File: src/rtl/lfsr_checker_sat_counter.sv
// Saturating up-counter with synchronous clear; clear has priority over increment.
module sat_counter #(
    parameter int unsigned W = 8
) (
    input  logic         clk,
    input  logic         rst_n,
    input  logic         clr,
    input  logic         inc,
    output logic [W-1:0] count
);

    logic [W-1:0] count_q, count_d;

    always_comb begin
        count_d = count_q;
        if (clr) begin
            count_d = '0;
        end else if (inc && (count_q != {W{1'b1}})) begin
            count_d = count_q + {{(W-1){1'b0}}, 1'b1};
        end
    end

    always_ff @(posedge clk or negedge rst_n) begin
        if (!rst_n) begin
            count_q <= '0;
        end else begin
            count_q <= count_d;
        end
    end

    assign count = count_q;

endmodule

File: config.mk
export PLATFORM = asap7
export DESIGN_NAME = sat_counter
export DESIGN_NICKNAME = d
export VERILOG_FILES = /design/src/rtl/lfsr_checker_sat_counter.sv
export SDC_FILE = /design/constraint.sdc
export NUM_CORES = 1
export LEC_CHECK = 0
export BUFFER_PORTS_ARGS = -buffer_cell BUFx2_ASAP7_75t_R
export CORE_AREA = 1 1 5.1 5.3
export CORNER = TC
export CTS_BUF_LIST = BUFx8_ASAP7_75t_R
export DETAILED_ROUTE_END_ITERATION = 16
export DIE_AREA = 0 0 6.1 6.3
export GPL_TIMING_DRIVEN = 0
export PLACE_DENSITY = 0.73
export SLEW_MARGIN = 20
export SYNTH_ARGS = -nofsm -noshare
export SYNTH_HDL_FRONTEND = slang
export SYNTH_SLANG_ARGS = --single-unit
File: constraint.sdc
# times in ps, capacitances in fF
create_clock -name clk -period 370 [get_ports clk]
set_input_delay 37 -clock clk [delete_from_list [all_inputs] [get_ports clk]]
set_output_delay 37 -clock clk [all_outputs]
set_load 2 [all_outputs]
==> results of run 1 <==
-- through the flow --
step / std cells / util / hold slack (ps) / area (µm²)
finish: 99 / 0.564 / 9.48 / 9.24
global route: 99 / 0.564 / 10.8 / 9.24
CTS: 99 / 0.564 / 9.76 / 9.24
detailed placement: 95 / 0.527 / 37.9 / 8.65
global placement: 95 / 0.527 / 37.3 / 8.65
floorplan: 54 / - / 15.8 / 6.97
-- final timing paths --
path / startpoint / to / slack [ps] / cells past startpoint
hold reg to reg: count[7]$_DFFE_PN0P_ / count[7]$_DFFE_PN0P_ / 64 / 1
setup / recovery: count[6]$_DFFE_PN0P_ / count[1]$_DFFE_PN0P_ / 143 / 4
setup reg to reg: count[6]$_DFFE_PN0P_ / count[1]$_DFFE_PN0P_ / 143 / 4
max in group asynchronous: rst_n / count[2]$_DFFE_PN0P_ / 350 / 2
hold / removal: rst_n / count[7]$_DFFE_PN0P_ / 9 / 2
min in group clk: clr / count[7]$_DFFE_PN0P_ / 13 / 2
-- cells by family after synthesis --
family                 share of synthesized area
AND/OR/NAND/NOR                            0.210
AO/OA/AOI/OAI                              0.208
buffers and inverters                     0.0941
other                                    0.00656
XOR/XNOR                                  0.0263
flip-flops                                 0.455
-- placed cells by master (no fill, tap or decap), drive strengths merged, types with 2 or more instances in the layout --
master	instances
AOI211	3
DFFASRHQN	8
NOR2	2
OA211	3
INV	12
AO21	2
BUF	16
TIEHI	8
OR3	3
-- final cells by class --
| cell class | instances | area [µm²] |
|---|---|---|
| Timing Repair Buffer | 12 | 0.875 |
| Sequential cell | 8 | 3.03 |
| Clock buffer | 3 | 0.525 |
| Buffer | 1 | 0.0875 |
| Inverter | 12 | 0.539 |
| Fill cell | 90 | 7.16 |
| Multi-Input combinational cell | 25 | 2.96 |
| Tap cell | 30 | 0.875 |
| Tie cell | 8 | 0.350 |
-- metal layers --
layer | routed length (µm) | track usage | vias to the layer above
M7 | 0 | 0 | -
M5 | 8 | 0.0326 | 0
M6 | 0 | 0 | 0
M2 | 37 | 0.0797 | 261
M1 | - | - | 189
M3 | 53 | 0.0749 | 36
M4 | 15 | 0.0356 | 11
-- cells in the mapped netlist --
library cell | instances | area [µm²]
AOI211x1 | 3 | 0.525
XNOR2x1 | 1 | 0.175
BUFx3 | 1 | 0.0875
AND2x2 | 1 | 0.0875
NOR3x2 | 1 | 0.292
AND4x1 | 1 | 0.102
OR2x2 | 1 | 0.0875
AOI21x1 | 1 | 0.117
NAND2x1 | 1 | 0.0875
OR3x1 | 3 | 0.262
OR4x1 | 1 | 0.102
AO21x1 | 2 | 0.175
AND3x1 | 1 | 0.0875
OA21x2 | 1 | 0.102
OR5x1 | 1 | 0.117
INVx2 | 1 | 0.0583
NOR2x1 | 2 | 0.175
INVx1 | 11 | 0.481
OA211x2 | 3 | 0.350
TIEHIx1 | 1 | 0.0437
OAI21x1 | 1 | 0.117
DFFASRHQNx1 | 8 | 3.03
-- report_power, final --
| part | total (µW) | switching (µW) | internal [µW] |
|---|---|---|---|
| sequential | 16.0 | 0.589 | 15.5 |
| combinational | 6.09 | 3.81 | 2.28 |
| clock | 37.1 | 9.76 | 27.3 |
-- worst max-delay path, delay by kind of cell (launching register included) --
family | cells | cell delay, ps
and+or+nand+nor | 2 | 92
DFF | 1 | 74
AOI/OAI and AO/OA | 1 | 36
buffers and inverters | 1 | 8
==> impl_metrics.json, run 1 <==
{
  "status": "complete, no violations",
  "cts_resized": 0,
  "ctsHoldBuffers": 1,
  "slew_headroom": 0.816,
  "ys_ff_latch": 8,
  "max-clock-path-buffers": 2,
  "ant_nets": 0,
  "synth_cell_types": 22,
  "numCtsBuffers": 3,
  "rows": 15,
  "area_growth_pct": 38.7,
  "grt_overflow_total": 0,
  "grtUsageTotal": 0.0443,
  "wl_per_cell_um": 1.15,
  "crit_type": "reg2reg",
  "drt-total-wl_um": 114,
  "first_global_vias": 486,
  "crit_path_start_kind": "flop",
  "largest_reg_flops": 8,
  "drv_slew": 0,
  "setup_violations": 0,
  "path_cells": "OR5x1, OA211x2, OR3x1, INVx2",
  "ioPinCount": 12,
  "fin_crit_sh": 0.614,
  "report.power.total_uw": 59.3,
  "yosysSeqAreaShare": 0.455,
  "yosysWarnings": 1,
  "start_util": 0.406,
  "grt_max_degree": 9,
  "tritoncts": "built",
  "drt_pre_antenna_iters": 2,
  "drive_gt1_frac": 0.348,
  "syn_inst": 47,
  "synth_area_um2": 6.66,
  "hold_path.class": "in2async",
  "dieArea_um2": 38.4,
  "nets": 75,
  "clock-root-buffer": "BUFx8",
  "rsz0062_at_grt": "false",
  "setup_tns_ps": 0,
  "final.min_clock_period_ps": 227,
  "grt_pass1_wl_um": 200,
  "drv_cap": 0,
  "clock.fmax_mhz": 4400,
  "arrival_ps": 252,
  "worstMarginPinSlew_ps": 59.0,
  "coreArea_um2": 16.4,
  "hold_viol_final": 0,
  "skew_ps": 0.722,
  "die_h_um": 6.30,
  "peakVddDrop_uv": 1510,
  "dr_total_vias": 497,
  "dp_hpwl_um": 89.5,
  "p_leak_uw": 0.00637,
  "syn_area_per_cell_um2": 0.142,
  "setup_ws_ps": 143,
  "powerDensity_nw_per_um2": 6410,
  "path_clk_slew_ps": 10,
  "crit_required_ps": 395,
  "die_w_um": 6.10,
  "pre_cts_ws_ps": 144,
  "gp_congestion": 0.458,
  "max_stage_delay_ps": 74,
  "htreeDepth": 1,
  "cts_setup_buffers": 0,
  "drc_errors": 0,
  "routed_via_density": 5.02,
  "worstPathMaxFanout": 5,
  "port_buffers": 11,
  "drtIter0Drc": 13,
  "cp_slowest_cell": "DFFASRHQNx1",
  "cts_sinks": 8,
  "crit_path_end_kind": "flop",
  "clock_latency_ps": 42,
  "insertedDiodeCount": 0
}
Note: power is estimated with default switching activity, not from simulation.
==> run 2: changes to the inputs <==
--- a/config.mk
+++ b/config.mk
@@ -5,14 +5,14 @@
 export SDC_FILE = /design/constraint.sdc
 export NUM_CORES = 1
 export LEC_CHECK = 0
+export ABC_AREA = 1
 export BUFFER_PORTS_ARGS = -buffer_cell BUFx2_ASAP7_75t_R
-export CORE_AREA = 1 1 5.1 5.3
+export CORE_UTILIZATION = 51
 export CORNER = TC
 export CTS_BUF_LIST = BUFx8_ASAP7_75t_R
 export DETAILED_ROUTE_END_ITERATION = 16
-export DIE_AREA = 0 0 6.1 6.3
 export GPL_TIMING_DRIVEN = 0
-export PLACE_DENSITY = 0.73
+export PLACE_DENSITY = 0.87
 export SLEW_MARGIN = 20
 export SYNTH_ARGS = -nofsm -noshare
 export SYNTH_HDL_FRONTEND = slang
==> constraint.sdc (replaced) <==
# times in ps, capacitances in fF
create_clock -name clk -period 183 [get_ports clk]
set_input_delay 18.3 -clock clk [delete_from_list [all_inputs] [get_ports clk]]
set_output_delay 18.3 -clock clk [all_outputs]
set_load 2 [all_outputs]
==> run 2 against run 1 <==
Compared with the run above: the flow now finishes with violations (negative setup slack); final area grew 37%; power rose by 140%; clock power rose by 100%; sequential power grew 120%; cell count increased by 29%; first-iteration DRC count shrank 100%; via count grew 38%; utilization rose by 27 points; clock skew is 0.073 ps higher; setup slack lost 160 ps; largest cell class is now multi-input gates; highest routed layer unchanged.
==> impl_metrics.json, run 2 <==
{
  "status": "finished with violations",
  "violations": "negative setup slack",
  "yosysWarnings": 1,
  "powerDensity_nw_per_um2": 11000,
  "p_leak_uw": 0.0109,
  "clock.fmax_mhz": 5120,
  "synth_area_um2": 8.50,
  "coreArea_um2": 15.3,
  "max_stage_delay_ps": 67,
  "skew_ps": 0.795,
  "setup_ws_ps": -12.3,
  "drt_pre_antenna_iters": 1,
  "syn_inst": 63,
  "drive_gt1_frac": 0.470,
  "final.min_clock_period_ps": 195,
  "clock-root-buffer": "BUFx8",
  "rsz0062_at_grt": "true",
  "routed-wl-m4_um": 17,
  "peakVddDrop_uv": 4000,
  "gp_congestion": 0.497,
  "port_buffers": 10,
  "max-clock-path-buffers": 2,
  "hold_viol_final": 0,
  "crit_type": "reg2reg",
  "die_h_um": 6.08,
  "first_global_vias": 598,
  "ioPinCount": 12,
  "start_util": 0.555,
  "dp_hpwl_um": 106,
  "drt-total-wl_um": 150,
  "hold_path.class": "in2async",
  "synth_top_cell_by_area": "DFFASRHQNx1",
  "ant_nets": 0,
  "dpl_cell_area_um2": 10.4,
  "wl_per_cell_um": 1.17,
  "rows": 14,
  "grt_max_degree": 9,
  "ys_ff_latch": 8,
  "ys.flop_type": "DFFASRHQNx1",
  "die_w_um": 6.08,
  "drc_errors": 0,
  "slew_headroom": 0.837,
  "routed_via_density": 5.38,
  "nets": 106,
  "final_common_cell": "BUFx3",
  "path_clk_slew_ps": 10,
  "grt_overflow_total": 0,
  "grt_pass1_wl_um": 249,
  "pre_cts_ws_ps": -32.6,
  "drtIter0Drc": 0,
  "path_cells": "NOR2x1, NAND2x2, OAI21x1, XOR2x1, NOR2x2",
  "drv_slew": 0,
  "synth_cell_types": 20,
  "yosysSeqAreaShare": 0.357,
  "final_cell_mix": "BUFx3, BUFx2, INVx1, DFFASRHQNx1, TIEHIx1",
  "cts_sinks": 8,
  "worstMarginPinSlew_ps": 52.1,
  "synth_top_area_share": 0.357,
  "drv_cap": 0,
  "wl_m3_um": 72,
  "area_growth_pct": 49.4,
  "largest_reg_flops": 8,
  "fin_area_um2": 12.7,
  "dieArea_um2": 37.0,
  "arrival_ps": 219,
  "crit_path_end_kind": "flop",
  "tritoncts": "built",
  "grtUsageTotal": 0.0560,
  "clock_latency_ps": 41,
  "crit_required_ps": 207,
  "setup_violations": 9,
  "dr_total_vias": 688,
  "numCtsBuffers": 3,
  "fin_crit_sh": 1.07,
  "utilization": 0.830,
  "cp_slowest_cell": "DFFASRHQNx1",
  "synth_most_common_cell": "INVx1",
  "htreeDepth": 1,
  "synth.top_cells.by_count": "INVx1, DFFASRHQNx1, NOR2x1, OAI21x1, AOI21x1",
  "crit_path_start_kind": "flop",
  "async_flop_share": 1.00,
  "r2r_slack_ps": -12,
  "worstPathMaxFanout": 3,
  "syn_area_per_cell_um2": 0.135,
  "insertedDiodeCount": 0,
  "synth.area.top_cells": "DFFASRHQNx1, OAI21x1, NOR2x1",
  "wl_m2_um": 52
}
-- run 2: cells by family after synthesis --
logic type,after synthesis,synth area share
flops,8,0.357
simple gates,23,0.295
other cells,1,0.00515
compound gates,16,0.244
buf+inv,14,0.0789
xor+xnor,1,0.0206
-- run 2: what timing repair did --
action / 4_1_cts / 5_1_grt
endpoints found under the setup margin: 9 / 12
setup buffers: 8 / 6
hold endpoints to repair: 12 / 0
resized for setup: 5 / 9
pin swaps: 5 / 4
hold buffers: 3 / 0
-- run 2: layer usage --
layer,part of all wire,track usage
M5,0.047,0.0340
M3,0.48,0.106
M7,0,0
M6,0,0
M2,0.35,0.117
M4,0.11,0.0189
-- run 2: cell type report --
cell class | instances | area [µm²]
multi-input combinational | 40 | 4.81
sequential | 8 | 3.03
fill | 70 | 2.61
timing repair buffer | 27 | 2.41
tap | 28 | 0.816
inverter | 13 | 0.671
clock buffer | 3 | 0.525
tie | 8 | 0.350
buffer | 1 | 0.0875
-- run 2: final timing paths --
path,from,endpoint,depth (start not counted)
min in group clk,clr,count[7]$_DFFE_PN0P_,3
max,count[7]$_DFFE_PN0P_,count[0]$_DFFE_PN0P_,5
min reg2reg,count[7]$_DFFE_PN0P_,count[7]$_DFFE_PN0P_,2
min,rst_n,count[5]$_DFFE_PN0P_,3
max reg2reg,count[7]$_DFFE_PN0P_,count[0]$_DFFE_PN0P_,5
max in group asynchronous,rst_n,count[1]$_DFFE_PN0P_,3
-- run 2: power breakdown --
part,internal [µW],switching [µW]
sequential,33.6,2.12
clock,55.3,19.4
combinational,13.4,15.8
total,102,37.4
-- run 2: through the flow --
step,instances,hold WS [ps],power [µW],setup TNS (ps)
after floorplan,70,-2.86,51.7,-86.0
final,128,6.34,140,-45.1
after detailed placement,108,19.4,57.1,-154
after CTS,122,7.41,135,-62.6
after global routing,128,8.71,143,-98.5
after global placement,108,19.0,56.8,-140
-- run 2: worst max-delay path, delay by kind of cell (launching register included) --
kind / cells / cell delay (ps)
xor gates and xnor gates: 1 / 33
DFF: 1 / 67
and+or+nand+nor: 3 / 56
AOI/OAI and AO/OA: 1 / 21
==> run 3: changes to the inputs <==
--- a/config.mk
+++ b/config.mk
@@ -12,6 +12,7 @@
 export CTS_BUF_LIST = BUFx8_ASAP7_75t_R
 export DETAILED_ROUTE_END_ITERATION = 16
 export GPL_TIMING_DRIVEN = 0
+export MAX_ROUTING_LAYER = M5
 export PLACE_DENSITY = 0.87
 export SLEW_MARGIN = 20
 export SYNTH_ARGS = -nofsm -noshare
==> run 3 against run 2 <==
Compared with the run above: the flow still finishes with violations (negative setup slack); critical path depth is the same; first-iteration DRC count stayed put; sequential power is essentially flat; non-clock buffer count did not move; via count fell by 1.9%; sequential share of layout area did not move; fmax about the same; register-to-register slack barely moved.
==> impl_metrics.json, run 3 (synthesis results as in run 2) <==
{
  "drt_pre_antenna_iters": 1,
  "p_leak_uw": 0.0109,
  "clock-root-buffer": "BUFx8",
  "dp_hpwl_um": 106,
  "utilization": 0.830,
  "nets": 106,
  "clock.fmax_mhz": 5120,
  "grt_max_degree": 9,
  "skew_ps": 0.836,
  "cts_sinks": 8,
  "cp_num_buf_inv": 0,
  "worstMarginPinSlew_ps": 52.7,
  "drive_gt1_frac": 0.470,
  "slew_headroom": 0.835,
  "path_clk_slew_ps": 10,
  "crit_type": "reg2reg",
  "gp_congestion": 0.552,
  "ioPinCount": 12,
  "coreArea_um2": 15.3,
  "powerDensity_nw_per_um2": 11000,
  "fin_area_um2": 12.7,
  "arrival_ps": 219,
  "fin_crit_sh": 1.07,
  "dieArea_um2": 37.0,
  "ant_nets": 0,
  "max_stage_delay_ps": 67,
  "port_buffers": 10,
  "drt-total-wl_um": 148,
  "area_growth_pct": 49.4,
  "crit_path_start_kind": "flop",
  "hold_path.class": "in2async",
  "cp_slowest_cell": "DFFASRHQNx1",
  "path_cells": "NOR2x1, NAND2x2, OAI21x1, XOR2x1, NOR2x2",
  "die_w_um": 6.08,
  "report.power.total_uw": 140,
  "dr_total_vias": 675,
  "rows": 14,
  "final_cell_mix": "BUFx3, BUFx2, INVx1, DFFASRHQNx1, TIEHIx1",
  "violations": "negative setup slack",
  "hold_viol_final": 0,
  "drtIter0Drc": 0,
  "clock_latency_ps": 41,
  "start_util": 0.555,
  "status": "finished with violations",
  "largest_reg_flops": 8,
  "first_global_vias": 597,
  "dpl_cell_area_um2": 10.4,
  "whs_ps": 6.10,
  "grt_pass1_wl_um": 249,
  "drv_slew": 0,
  "wl_m3_um": 72,
  "wl_m2_um": 53,
  "crit_required_ps": 207,
  "drv_cap": 0,
  "drc_errors": 0,
  "max-clock-path-buffers": 2,
  "setup_ws_ps": -12.2,
  "routed-wl-m4_um": 15,
  "tritoncts": "built",
  "final_common_cell": "BUFx3",
  "grtUsageTotal": 0.0730,
  "setup_violations": 9,
  "rsz0062_at_grt": "true",
  "grt_overflow_total": 0,
  "die_h_um": 6.08,
  "numCtsBuffers": 3,
  "peakVddDrop_uv": 4010,
  "worstPathMaxFanout": 3,
  "final.min_clock_period_ps": 195,
  "wl_per_cell_um": 1.16,
  "routed_via_density": 5.27,
  "crit_path_end_kind": "flop",
  "cp_top_family": "flip-flops",
  "insertedDiodeCount": 0,
  "htreeDepth": 1,
  "n_fill_cell": 70
}
[run 3: timing repair]
item	CTS	global route
endpoints found under the setup margin	9	12
resized for setup	5	9
hold buffers	3	0
pin swaps	5	4
setup buffers	8	6
endpoints found under the hold margin	12	0
[run 3: final cells by class]
type | count | area, µm² | area share
tap | 28 | 0.816 | 0.0643
inverter | 13 | 0.671 | 0.0528
sequential | 8 | 3.03 | 0.239
buffer | 1 | 0.0875 | 0.00689
tie | 8 | 0.350 | 0.0276
clock buffer | 3 | 0.525 | 0.0413
multi-input combinational | 40 | 4.81 | 0.379
timing repair buffer | 27 | 2.41 | 0.189
[run 3: path summary, 6_finish.rpt]
path | start | end | slack, ps | depth (start not counted)
hold / removal | rst_n | count[4]$_DFFE_PN0P_ | 6 | 3
hold reg to reg | count[7]$_DFFE_PN0P_ | count[7]$_DFFE_PN0P_ | 83 | 2
max in group asynchronous | rst_n | count[1]$_DFFE_PN0P_ | 166 | 3
setup / recovery | count[7]$_DFFE_PN0P_ | count[0]$_DFFE_PN0P_ | -12 | 5
setup reg to reg | count[7]$_DFFE_PN0P_ | count[0]$_DFFE_PN0P_ | -12 | 5
min in group clk | clr | count[7]$_DFFE_PN0P_ | 12 | 3
[run 3: through the flow]
step           TNS [ps]  setup slack (ps)  std cells
5_1_grt           -98.6             -17.5        128
6_report          -45.0             -12.2        128
3_5_place_dp       -154             -32.6        108
4_1_cts           -63.0             -17.3        122
2_1_floorplan     -86.0             -23.5         70
3_3_place_gp       -141             -31.2        108
[run 3: layer usage]
metal,up-vias,track usage,share of wire
M7,-,-,0
M6,0,-,0
M5,0,0.0352,0.047
M4,9,0.0165,0.10
M3,30,0.105,0.49
M2,373,0.119,0.36
M1,263,-,-
[run 3: tightest hold or removal path, stage by stage]
cell   delay, ps
BUFx2         13
BUFx2         15
BUFx2         28
[run 3: power breakdown]
group,switching [µW],internal [µW]
registers,2.12,33.6
logic,15.8,13.4
clock network,19.4,55.3
